**config.mk**
```make
export PLATFORM = ihp-sg13g2
export DESIGN_NAME = ts_os_gen
export DESIGN_NICKNAME = d
export VERILOG_FILES = /design/src/rtl/ts_os_gen.sv
export SDC_FILE = /design/constraint.sdc
export NUM_CORES = 1
export LEC_CHECK = 0
export BUFFER_PORTS_ARGS = -buffer_cell sg13g2_buf_2
export CAP_MARGIN = 25
export CORE_ASPECT_RATIO = 2
export CORE_MARGIN = 20
export CORE_UTILIZATION = 30
export CTS_CLUSTER_DIAMETER = 200
export CTS_CLUSTER_SIZE = 7
export DETAILED_ROUTE_END_ITERATION = 8
export PLACE_DENSITY = 0.54
export SLEW_MARGIN = 0
export SYNTH_ARGS = -nofsm -noshare
export SYNTH_HDL_FRONTEND = slang
export SYNTH_SLANG_ARGS = --single-unit
```
**constraint.sdc**
```tcl
create_clock -name clk -period 2.7 [get_ports clk]
set_input_delay 0.54 -clock clk [delete_from_list [all_inputs] [get_ports clk]]
set_output_delay 0.54 -clock clk [all_outputs]
set_load 0.01 [all_outputs]
```
**src/rtl/ts_os_gen.sv**
```systemverilog
// rtl/ts_os_gen.sv - TS1/TS2 training ordered-set generator for the LTSSM transmit path.
// Optional feature: define TS_LANE_REV_EN to add the lane_rev input (reversed lane numbering).
module ts_os_gen #(
    parameter int LANE_NUM = 4,
    parameter int CNT_W    = 16
) (
    input  logic                  clk,
    input  logic                  rst,
    input  logic                  ts_start,
    input  logic                  ts_stop,
    input  logic                  ts_type,
    input  logic [CNT_W-1:0]      ts_count,
    input  logic [7:0]            link_num,
    input  logic [7:0]            lane_base,
    input  logic                  pad_link,
    input  logic                  pad_lane,
    input  logic [7:0]            n_fts,
    input  logic [7:0]            rate_id,
    input  logic [7:0]            train_ctl,
`ifdef TS_LANE_REV_EN
    input  logic                  lane_rev,
`endif
    output logic [8*LANE_NUM-1:0] tx_sym,
    output logic [LANE_NUM-1:0]   tx_k,
    output logic                  tx_valid,
    output logic                  os_first,
    output logic                  ts_busy,
    output logic                  ts_done,
    output logic [CNT_W-1:0]      os_sent
);

    localparam logic [0:0] S_IDLE = 1'b0;
    localparam logic [0:0] S_SEND = 1'b1;

    localparam logic [7:0] SYM_COM = 8'hBC;
    localparam logic [7:0] SYM_PAD = 8'hF7;
    localparam logic [7:0] ID_TS1  = 8'h4A;
    localparam logic [7:0] ID_TS2  = 8'h45;

    logic [0:0]       state;
    logic [3:0]       idx;
    logic             first_q;
    logic             stop_pend;
    logic             type_q;
    logic [CNT_W-1:0] count_q;

    logic [7:0]       link_q;
    logic [7:0]       base_q;
    logic [7:0]       nfts_q;
    logic [7:0]       rate_q;
    logic [7:0]       tctl_q;
    logic             pad_link_q;
    logic             pad_lane_q;
    logic             rev_q;
    logic             rev_in;

`ifdef TS_LANE_REV_EN
    assign rev_in = lane_rev;
`else
    assign rev_in = 1'b0;
`endif

    // idx is the symbol emitted at the next edge; idx==0 after the first OS marks an OS boundary
    logic at_bound;
    logic os_end;
    logic snap;

    assign at_bound = (state == S_SEND) && (idx == 4'd0) && !first_q;
    assign os_end   = at_bound &&
                      (((count_q != '0) && (os_sent == count_q)) || stop_pend || ts_stop);
    assign snap     = ((state == S_IDLE) && ts_start) || (at_bound && !os_end);

    logic [8*LANE_NUM-1:0] sym_d;
    logic [LANE_NUM-1:0]   k_d;

    always_comb begin
        sym_d = '0;
        k_d   = '0;
        for (int i = 0; i < LANE_NUM; i++) begin
            case (idx)
                4'd0: begin
                    sym_d[8*i +: 8] = SYM_COM;
                    k_d[i]          = 1'b1;
                end
                4'd1: begin
                    sym_d[8*i +: 8] = pad_link_q ? SYM_PAD : link_q;
                    k_d[i]          = pad_link_q;
                end
                4'd2: begin
                    if (pad_lane_q) begin
                        sym_d[8*i +: 8] = SYM_PAD;
                        k_d[i]          = 1'b1;
                    end else if (rev_q) begin
                        sym_d[8*i +: 8] = base_q + 8'(LANE_NUM - 1 - i);
                    end else begin
                        sym_d[8*i +: 8] = base_q + 8'(i);
                    end
                end
                4'd3:    sym_d[8*i +: 8] = nfts_q;
                4'd4:    sym_d[8*i +: 8] = rate_q;
                4'd5:    sym_d[8*i +: 8] = tctl_q;
                default: sym_d[8*i +: 8] = type_q ? ID_TS2 : ID_TS1;
            endcase
        end
    end

    // Field snapshot: taken at ts_start and again at each later OS boundary
    always_ff @(posedge clk or posedge rst) begin
        if (rst) begin
            link_q     <= '0;
            base_q     <= '0;
            nfts_q     <= '0;
            rate_q     <= '0;
            tctl_q     <= '0;
            pad_link_q <= 1'b0;
            pad_lane_q <= 1'b0;
            rev_q      <= 1'b0;
        end else if (snap) begin
            link_q     <= link_num;
            base_q     <= lane_base;
            nfts_q     <= n_fts;
            rate_q     <= rate_id;
            tctl_q     <= train_ctl;
            pad_link_q <= pad_link;
            pad_lane_q <= pad_lane;
            rev_q      <= rev_in;
        end
    end

    always_ff @(posedge clk or posedge rst) begin
        if (rst) begin
            state     <= S_IDLE;
            idx       <= '0;
            first_q   <= 1'b0;
            stop_pend <= 1'b0;
            type_q    <= 1'b0;
            count_q   <= '0;
            tx_sym    <= '0;
            tx_k      <= '0;
            tx_valid  <= 1'b0;
            os_first  <= 1'b0;
            ts_busy   <= 1'b0;
            ts_done   <= 1'b0;
            os_sent   <= '0;
        end else begin
            ts_done <= 1'b0;
            if (state == S_IDLE) begin
                tx_sym   <= '0;
                tx_k     <= '0;
                tx_valid <= 1'b0;
                os_first <= 1'b0;
                if (ts_start) begin
                    state     <= S_SEND;
                    ts_busy   <= 1'b1;
                    type_q    <= ts_type;
                    count_q   <= ts_count;
                    os_sent   <= '0;
                    idx       <= '0;
                    first_q   <= 1'b1;
                    stop_pend <= ts_stop;
                end
            end else if (os_end) begin
                state     <= S_IDLE;
                ts_busy   <= 1'b0;
                ts_done   <= 1'b1;
                stop_pend <= 1'b0;
                tx_sym    <= '0;
                tx_k      <= '0;
                tx_valid  <= 1'b0;
                os_first  <= 1'b0;
            end else begin
                tx_sym   <= sym_d;
                tx_k     <= k_d;
                tx_valid <= 1'b1;
                os_first <= (idx == 4'd0);
                first_q  <= 1'b0;
                idx      <= idx + 4'd1;
                if (idx == 4'd15)
                    os_sent <= os_sent + 1'b1;
                if (ts_stop)
                    stop_pend <= 1'b1;
            end
        end
    end

endmodule

```
==> impl_metrics.ini, run 1 <==
[outcome]
status = complete, but fails checks
violations = fanout limit

[timing]
max_slew.worst_pin.slew_ns = 0.639
skew_ns = 0.0150
fin_crit_sh_pct = 71.0
grt_setup_unrepaired = false
slew_viol_final = 0
setup_tns_ns = 0
setup_viol = 0
max_freq_mhz = 522
slew-limit-headroom_pct = 74.5
fin_crit_ns = 1.92
fanout_violations = 1
hold_violations = 0

[global_route]
grt_max_degree = 17
grt_first_pass_wirelength_um = 50000
busiest_layer = Metal2
grtUsagemetal2_pct = 19.9
grt_usage_pct = 7.16
grt-ovfl-total = 0
grt_pass1_vias = 6760
antenna_found_initial = 0
grt_use_metal3_pct = 9.88
use_metal4_pct = 0.0563

[pwr]
clkPwrFrac_pct = 36.0
power.share.sequential_pct = 39.7
combPwrFrac_pct = 24.3
p_per_area_nw_per_um2 = 586
power.internal_uw = 7060
p_sw_share_pct = 27.1
peakVddDrop_uv = 11100
p_leak_uw = 1.77
p_sw_uw = 2620

[floorplanning]
fp.dieArea_um2 = 63700
tap_cells = 0
row_count = 77
core_um2 = 43200
die_w_um = 189
die_y_um = 337
io_pins = 119
initial_utilization_pct = 30.7

[synth]
synthesis.area_um2 = 13300
postSynthAreaPerCell_um2 = 15.8
synth-seq-cells = 117
ys.flop_type = dfrbpq_1
postSynthNetCount = 904
yosysWarningCount = 1
synth.yosys.seq_area_share_pct = 43.2
syn_inst = 841
ys_types = 31

[cells_and_area]
layout.cells.non_filler = 1043
nets = 1097
n_antenna_cell = 0
area_delta_synth_final_pct = 24.6
drive_above_1_share_pct = 17.3
fin_area_um2 = 16500
utilization_pct = 38.3
fillers = 2760

[drt]
vias = 6814
wirelength_um = 33600
avgRoutedWirePerCell_um = 32.2
drt_iter0_markers = 434
vias_per_cell = 6.53
dr.pass1.iters = 5
drc = 0
ant_nets = 0

[clock_network]
cts_max_level = 5
clock_path_buffers = 3
cts-root-buf = buf_16
cts_setup_buffers = 0
cts_tree = built
cts.sinks = 117
clock_latency_ns = 0.30
cts_hold_buf = 0
post_cts_resized = 0
cts_buffers = 49
clkTransAtPathRegs_ns = 0.02

[placement]
post_dp_cell_area_um2 = 14200
dpl.cell_count = 983
dp_hpwl_um = 27000
gp_congestion = 0.491
portBuffers = 118

[critical_path]
critPathMaxFanout = 8
cp.arrival_ns = 2.08
end_kind = flip-flop
crit_required_ns = 2.86
path_class = reg -> reg
worstSetupStartpointType = flip-flop

[worst_hold_path]
min_path_type = reg -> reg

[run]
maxCapViolations = 0
[cell type report]
type                       instances  area (um^2)  share of cell area [%]
inverter                          28          154                   0.933
clock buffer                      49         2220                    13.4
clock inverter                    11         59.9                   0.362
timing repair buffer             228         1900                    11.5
sequential                       117         5730                    34.7
multi-input combinational        610         6460                    39.1
[metal layers]
layer	wire, um	share of wire [%]
Metal5	0	0
Metal4	1260	3.8
Metal3	13300	40
Metal2	19100	57
[logic make-up after synthesis]
group	Yosys count	share of synthesized area [%]
buffers and inverters	114	8.15
AND/OR/NAND/NOR	409	28.5
multiplexers	63	8.61
XOR/XNOR	46	5.03
AO/OA/AOI/OAI	92	6.55
flip-flops	117	43.2
[cells in the mapped netlist (13+ instances only)]
master | n | area share [%]
nand3_1 | 40 | 2.7
nor2_1 | 38 | 2.1
buf_2 | 23 | 1.6
inv_1 | 28 | 1.1
nor3_1 | 24 | 1.6
nand2_1 | 109 | 6.0
dfrbpq_1 | 117 | 43
nand4_1 | 79 | 6.5
o21ai_1 | 26 | 1.8
xnor2_1 | 18 | 2.0
nand2b_1 | 50 | 3.4
buf_1 | 43 | 2.4
mux2_1 | 63 | 8.6
a21oi_1 | 56 | 3.8
nor4_1 | 15 | 1.2
nand3b_1 | 27 | 2.6
xor2_1 | 28 | 3.1
buf_8 | 13 | 2.3
[path summary, 6_finish.rpt]
| check | startpoint | to | slack, ns | depth (start not counted) |
|---|---|---|---|---|
| setup / recovery | os_sent[10]$_DFFE_PP0P_ | pad_link_q$_DFFE_PP0P_ | 0.78 | 8 |
| hold / removal | first_q$_DFFE_PP0P_ | first_q$_DFFE_PP0P_ | 0.30 | 2 |
| setup reg to reg | os_sent[10]$_DFFE_PP0P_ | pad_link_q$_DFFE_PP0P_ | 0.78 | 8 |
| hold reg to reg | first_q$_DFFE_PP0P_ | first_q$_DFFE_PP0P_ | 0.30 | 2 |
| max in group asynchronous | rst | tx_sym[4]$_DFF_PP0_ | 1.42 | 5 |
| min in group asynchronous | rst | idx[0]$_DFFE_PP0P_ | 0.56 | 2 |
[critical path, cell delays in order, from the launching register on]
cell and delay (ns):
dfrbpq_1 0.21, xor2_1 0.12, nor4_1 0.40, buf_1 0.26, buf_1 0.19, buf_1 0.23
nand4_1 0.19, mux2_1 0.15, nand3_1 0.04
[state kept, by name (all words and copies together) (netlist names), 4 cells and up]
name,count
link_q,8
nfts_q,8
count_q,16
base_q,8
os_sent,16
tctl_q,8
tx_sym,30
rate_q,8
idx,4
[power by group through the flow]
stage / clock [uW] / combinational [uW] / sequential (uW)
3_5_place_dp: 0 / 2350 / 3870
6_report: 3490 / 2350 / 3850
4_1_cts: 3520 / 2370 / 3850
3_3_place_gp: 0 / 2340 / 3860
5_1_grt: 3610 / 2640 / 3920
2_1_floorplan: 0 / 1720 / 3700
[layout by cell type, fill, tap and decap left out, drive strengths merged, types with 4 or more instances in the layout]
cell / Yosys / final
mux2: 63 / 63
dfrbpq: 117 / 117
nor2: 38 / 38
a22oi: 4 / 4
nor2b: 4 / 4
buf: 86 / 277
nand2b: 51 / 51
o21ai: 26 / 26
xnor2: 18 / 18
nand3b: 27 / 27
nand3: 40 / 40
or2: 5 / 5
nor3: 26 / 26
nor4: 16 / 16
nand2: 109 / 109
inv: 28 / 39
nand4: 79 / 79
xor2: 28 / 28
and2: 7 / 7
a21oi: 56 / 56
[per-stage QoR]
step / worst slack [ns] / hold slack, ns / power [uW]
6_report: 0.784 / 0.296 / 9690
5_1_grt: 0.586 / 0.307 / 10200
4_1_cts: 0.760 / 0.293 / 9740
3_5_place_dp: 0.787 / 0.287 / 6210
3_3_place_gp: 0.763 / 0.281 / 6200
2_1_floorplan: 0.926 / 0.264 / 5410
Note: power is estimated with default switching activity, not from simulation.
==> inputs of run 2 (changes only) <==
--- a/config.mk
+++ b/config.mk
@@ -13,7 +13,7 @@
 export CTS_CLUSTER_DIAMETER = 200
 export CTS_CLUSTER_SIZE = 7
 export DETAILED_ROUTE_END_ITERATION = 8
-export PLACE_DENSITY = 0.54
+export PLACE_DENSITY = 0.52
 export SLEW_MARGIN = 0
 export SYNTH_ARGS = -nofsm -noshare
 export SYNTH_HDL_FRONTEND = slang
==> constraint.sdc (replaced) <==
create_clock -name clk -period 1.8 [get_ports clk]
set_input_delay 0.36 -clock clk [delete_from_list [all_inputs] [get_ports clk]]
set_output_delay 0.36 -clock clk [all_outputs]
set_load 0.01 [all_outputs]
==> run 2 against run 1 <==
- the run still ends with fanout limit unresolved
- die area unchanged
- clock power up 50%
- clock-buffer cell count unchanged
- design area up 1.7%
- clock skew down 0.0074 ns
- global-route usage up 0.060 points
- power up 51%
- first-iteration DRC count down 5.3%
- register-to-register slack worse by 0.60 ns
- critical path depth unchanged
- worst hold slack worse by 0.042 ns
- cell count up 3.0%
==> impl_metrics.ini, run 2 (synthesized netlist as in run 1, its figures left out) <==
[timing]
max_freq_mhz = 618
timing.final.ws_setup_ns = 0.182
hold_violations = 0
slew_viol_final = 0
setup_tns_ns = 0
max_slew.worst_pin.slew_ns = 0.390
fin_crit_sh_pct = 89.9
fin_crit_ns = 1.62
skew_ns = 0.00769
fanout_violations = 1
setup_viol = 0
slew-limit-headroom_pct = 84.4
grt_setup_unrepaired = false

[clock_network]
clock_latency_ns = 0.29
clock_path_buffers = 3
cts-root-buf = buf_16
cts_tree = built
cts.sinks = 117
clkTransAtPathRegs_ns = 0.02
cts_max_level = 5
cts_setup_buffers = 0
post_cts_resized = 0
cts_buffers = 49
cts_hold_buf = 0

[critical_path]
path_class = reg -> reg
r2r_start = os_sent[3]$_DFFE_PP0P_
r2r_end = nfts_q[5]$_DFFE_PP0P_
reg2reg_depth = 8
cp.arrival_ns = 1.77
cp_num_buf_inv = 3
critPathTopFamily = simple AND/OR/NAND/NOR gates
crit_top_cell = buf_1
slowest_stage = dfrbpq_1
crit_required_ns = 1.96
worstPathCellList = xor2_1 -> nor4_1 -> buf_2 -> nand2_1 -> buf_1 -> buf_1 -> nand2b_1 -> nand4_1
end_kind = flip-flop
worstSetupStartpointType = flip-flop
slowest_delay_ns = 0.25
reg2reg_slack_ns = 0.18
critPathMaxFanout = 8

[cells_and_area]
layout_commonest_cell = buf_2
regMostFlops = tx_sym
largest_reg_flops = 30
nets = 1128
reg_top3 = tx_sym (30), count_q (16), os_sent (16)
final_cell_mix = buf_2, dfrbpq_1, buf_1
n_antenna_cell = 0
area_delta_synth_final_pct = 26.7
drive_above_1_share_pct = 18.5
fin_area_um2 = 16800
fillers = 2786

[drt]
drc = 0
avgRoutedWirePerCell_um = 31.5
dr.pass1.iters = 5
drt_iter0_markers = 411
ant_nets = 0
vias = 6914
vias_per_cell = 6.44
wirelength_um = 33800

[placement]
preCtsSetupSlack_ns = 0.108
post_dp_cell_area_um2 = 14500
dp_hpwl_um = 27100
gp_congestion = 0.514
portBuffers = 118

[worst_hold_path]
min_to = type_q$_DFFE_PP0P_
hold_depth = 3
min_path_type = in -> reg
min-delay-start = ts_type

[global_route]
grt_first_pass_wirelength_um = 50700
grt_max_degree = 17
grt-ovfl-total = 0
antenna_found_initial = 0
grt_pass1_vias = 6930
grt_usage_pct = 7.22

[floorplanning]
row_count = 77
tap_cells = 0
die_w_um = 189
core_um2 = 43200
fp.dieArea_um2 = 63700
die_y_um = 337
initial_utilization_pct = 30.7
io_pins = 119

[pwr]
power.share.sequential_pct = 39.3
p_per_area_nw_per_um2 = 870
clkPwrFrac_pct = 35.7
power.internal_uw = 10700
peakVddDrop_uv = 9690
p_sw_uw = 3940
combPwrFrac_pct = 25.0
p_sw_share_pct = 27.0
p_leak_uw = 1.74

[outcome]
status = complete, but fails checks
violations = fanout limit

[run]
maxCapViolations = 0
-- run 2: per-layer routing --
layer / routed length [um] / global-route usage (%) / up-vias
Metal1: - / - / 3483
Metal2: 18800 / 19.9 / 3221
Metal3: 13400 / 10.0 / 210
Metal4: 1560 / 0.211 / 0
Metal5: 0 / 0 / -
-- run 2: power groups by stage --
stage,Clock [uW],Combinational [uW],Sequential (uW)
global placement,0,3640,5780
floorplan,0,2570,5540
CTS,5270,3670,5770
finish,5220,3650,5750
global route,5410,4090,5860
detailed placement,0,3650,5790
-- run 2: area by class of cell --
class,instances,area (um^2),share of cell area (%)
Multi-Input combinational cell,610,6460,38.4
Sequential cell,117,5730,34.1
Inverter,28,154,0.917
Clock inverter,11,59.9,0.356
Clock buffer,49,2220,13.2
Timing Repair Buffer,259,2190,13.0
-- run 2: per-stage QoR --
stage                     hold slack [ns]  power (uW)  cells  utilization [%]
final                               0.254       14600   1074             39.0
after global routing                0.210       15400   1074             39.0
after CTS                           0.213       14700   1074             39.0
after detailed placement            0.284        9440   1014             33.7
after global placement              0.284        9420   1014             33.7
after floorplan                     0.264        8120    841                -
-- run 2: tightest hold or removal path, delay by kind of cell --
family / cells / cell delay, ns
buffers and inverters: 1 / 0.06
and+or+nand+nor: 1 / 0.04
AOI/OAI and AO/OA: 1 / 0.04
-- run 2: how the worst max path moves through the flow --
stage / startpoint / endpoint / slack, ns / cells after the start
finish: os_sent[3]$_DFFE_PP0P_ / nfts_q[5]$_DFFE_PP0P_ / 0.18 / 8
global route: os_sent[15]$_DFFE_PP0P_ / base_q[5]$_DFFE_PP0P_ / 0.04 / 6
CTS: os_sent[3]$_DFFE_PP0P_ / nfts_q[5]$_DFFE_PP0P_ / 0.15 / 8
detailed placement: ts_stop / base_q[5]$_DFFE_PP0P_ / 0.11 / 8
global placement: ts_stop / base_q[5]$_DFFE_PP0P_ / 0.11 / 8
floorplan: rst / base_q[0]$_DFFE_PP0P_ / 0.21 / 1
==> inputs of run 3 (changes only) <==
--- a/config.mk
+++ b/config.mk
@@ -14,6 +14,7 @@
 export CTS_CLUSTER_SIZE = 7
 export DETAILED_ROUTE_END_ITERATION = 8
 export PLACE_DENSITY = 0.52
+export REMOVE_ABC_BUFFERS = 1
 export SLEW_MARGIN = 0
 export SYNTH_ARGS = -nofsm -noshare
 export SYNTH_HDL_FRONTEND = slang
==> run 3 against run 2 <==
- the run still ends with fanout limit unresolved
- sequential power barely moved
- clock skew rose by 0.0031 ns
- sequential share of layout area fell by 0.055 points
- first-iteration DRC count fell by 25%
- fmax rose by 3.0%
- worst hold slack got worse by 0.0042 ns
- non-clock buffer count fell by 5
- clock power barely moved
- die area did not move
- critical endpoint is now rate_q[3]$_DFFE_PP0P_
- largest power group unchanged
==> impl_metrics.ini, run 3 (synthesized netlist as in run 1, its figures left out) <==
[outcome]
status = complete, but fails checks
violations = fanout limit

[critical_path]
cp.arrival_ns = 1.74
slowest_stage = dfrbpq_1
critPathTopFamily = buffers and inverters
worstSetupStartpointType = flip-flop
reg2reg_slack_ns = 0.23
end_kind = flip-flop
r2r_end = rate_q[3]$_DFFE_PP0P_
crit_required_ns = 1.97
cp_num_buf_inv = 3
slowest_delay_ns = 0.24
r2r_start = os_sent[3]$_DFFE_PP0P_
worstPathCellList = xor2_1 -> nor4_1 -> buf_1 -> buf_2 -> buf_1 -> nand4_1 -> mux2_1 -> nand3_1
crit_top_cell = buf_1
path_class = reg -> reg
critPathMaxFanout = 8
reg2reg_depth = 8

[drt]
vias = 6759
drt_iter0_markers = 308
wirelength_um = 32800
avgRoutedWirePerCell_um = 30.7
ant_nets = 0
dr.pass1.iters = 4
drc = 0
vias_per_cell = 6.32

[clock_network]
cts_hold_buf = 0
cts-root-buf = buf_16
clkTransAtPathRegs_ns = 0.02
cts.sinks = 117
cts_buffers = 49
cts_max_level = 5
clock_path_buffers = 3
clock_latency_ns = 0.29
cts_tree = built

[timing]
max_slew.worst_pin.slew_ns = 0.425
whs_ns = 0.250
grt_setup_unrepaired = false
fin_crit_ns = 1.57
max_freq_mhz = 636
slew_viol_final = 0
setup_viol = 0
fanout_violations = 1
slew-limit-headroom_pct = 83.0
hold_violations = 0
skew_ns = 0.0108
fin_crit_sh_pct = 87.3

[pwr]
p_per_area_nw_per_um2 = 863
p_leak_uw = 1.75
peakVddDrop_uv = 8690

[global_route]
grt_max_degree = 17
grt-ovfl-total = 0
antenna_found_initial = 0
grt_pass1_vias = 6767
grt_first_pass_wirelength_um = 49300
grt_usage_pct = 6.96

[placement]
dpl.cell_count = 1009
dp_hpwl_um = 26400
gp_congestion = 0.494
portBuffers = 118
post_dp_cell_area_um2 = 14500

[floorplanning]
row_count = 77
fp.dieArea_um2 = 63700
die_y_um = 337
io_pins = 119
initial_utilization_pct = 30.7
core_um2 = 43200
die_w_um = 189
tap_cells = 0

[cells_and_area]
largest_reg_flops = 30
fin_area_um2 = 16800
layout.cells.non_filler = 1069
regMostFlops = tx_sym
nets = 1123
reg_top3 = tx_sym (30), count_q (16), os_sent (16)
final_cell_mix = buf_2, dfrbpq_1, nand2_1
area_delta_synth_final_pct = 26.9
layout_commonest_cell = buf_2
drive_above_1_share_pct = 18.9
n_antenna_cell = 0
fillers = 2781

[worst_hold_path]
min-delay-start = ts_type
hold_depth = 3
min_path_type = in -> reg
min_to = type_q$_DFFE_PP0P_

[run]
maxCapViolations = 0
-- run 3: through the flow --
step / TNS (ns) / power (uW) / util [%] / setup WS [ns]
2_1_floorplan: -235.84 / 7830 / - / -2.32
3_3_place_gp: 0 / 9360 / 33.7 / 0.150
3_5_place_dp: 0 / 9360 / 33.7 / 0.0560
4_1_cts: 0 / 14600 / 39.0 / 0.0269
5_1_grt: 0 / 15300 / 39.0 / 0.115
6_report: 0 / 14500 / 39.0 / 0.229
-- run 3: final cells by class --
cell class              count  area [um^2]  share of cell area (%)
clock inverters            11         59.9                   0.355
repair buffers            254         2210                    13.1
flip-flops and latches    117         5730                    34.0
clock buffers              49         2220                    13.2
multi-input cells         610         6470                    38.4
inverters                  28          152                   0.905
-- run 3: worst min-delay path, cell delays in order --
cell,delay (ns)
buf_2,0.06
nand2_1,0.04
o21ai_1,0.04
-- run 3: worst max path at each step --
stage | start | endpoint | slack (ns) | cells after the start
final | os_sent[3]$_DFFE_PP0P_ | rate_q[3]$_DFFE_PP0P_ | 0.23 | 8
after global routing | os_sent[3]$_DFFE_PP0P_ | rate_q[3]$_DFFE_PP0P_ | 0.12 | 8
after CTS | os_sent[10]$_DFFE_PP0P_ | rate_q[3]$_DFFE_PP0P_ | 0.03 | 7
after detailed placement | os_sent[10]$_DFFE_PP0P_ | rate_q[3]$_DFFE_PP0P_ | 0.06 | 7
after global placement | os_sent[10]$_DFFE_PP0P_ | link_q[0]$_DFFE_PP0P_ | 0.15 | 7
after floorplan | os_sent[3]$_DFFE_PP0P_ | ts_done$_DFF_PP0_ | -2.32 | 5
-- run 3: layer usage --
layer	vias to the layer above	global-route usage [%]	wire length, um
Metal1	3489	-	-
Metal2	3095	19.4	18200
Metal3	175	9.60	13100
Metal4	0	0.0845	1420
Metal5	-	0	0
-- run 3: timing repair --
item	in CTS	in global routing
resized for setup	0	1
setup buffers	0	0
setup endpoints to repair	0	31
-- run 3: where the power goes --
part           internal, uW  total [uW]  switching, uW
Clock                  3950        5240           1280
Sequential             5140        5730            592
Combinational          1580        3580           2000
Total                 10700       14500           3880
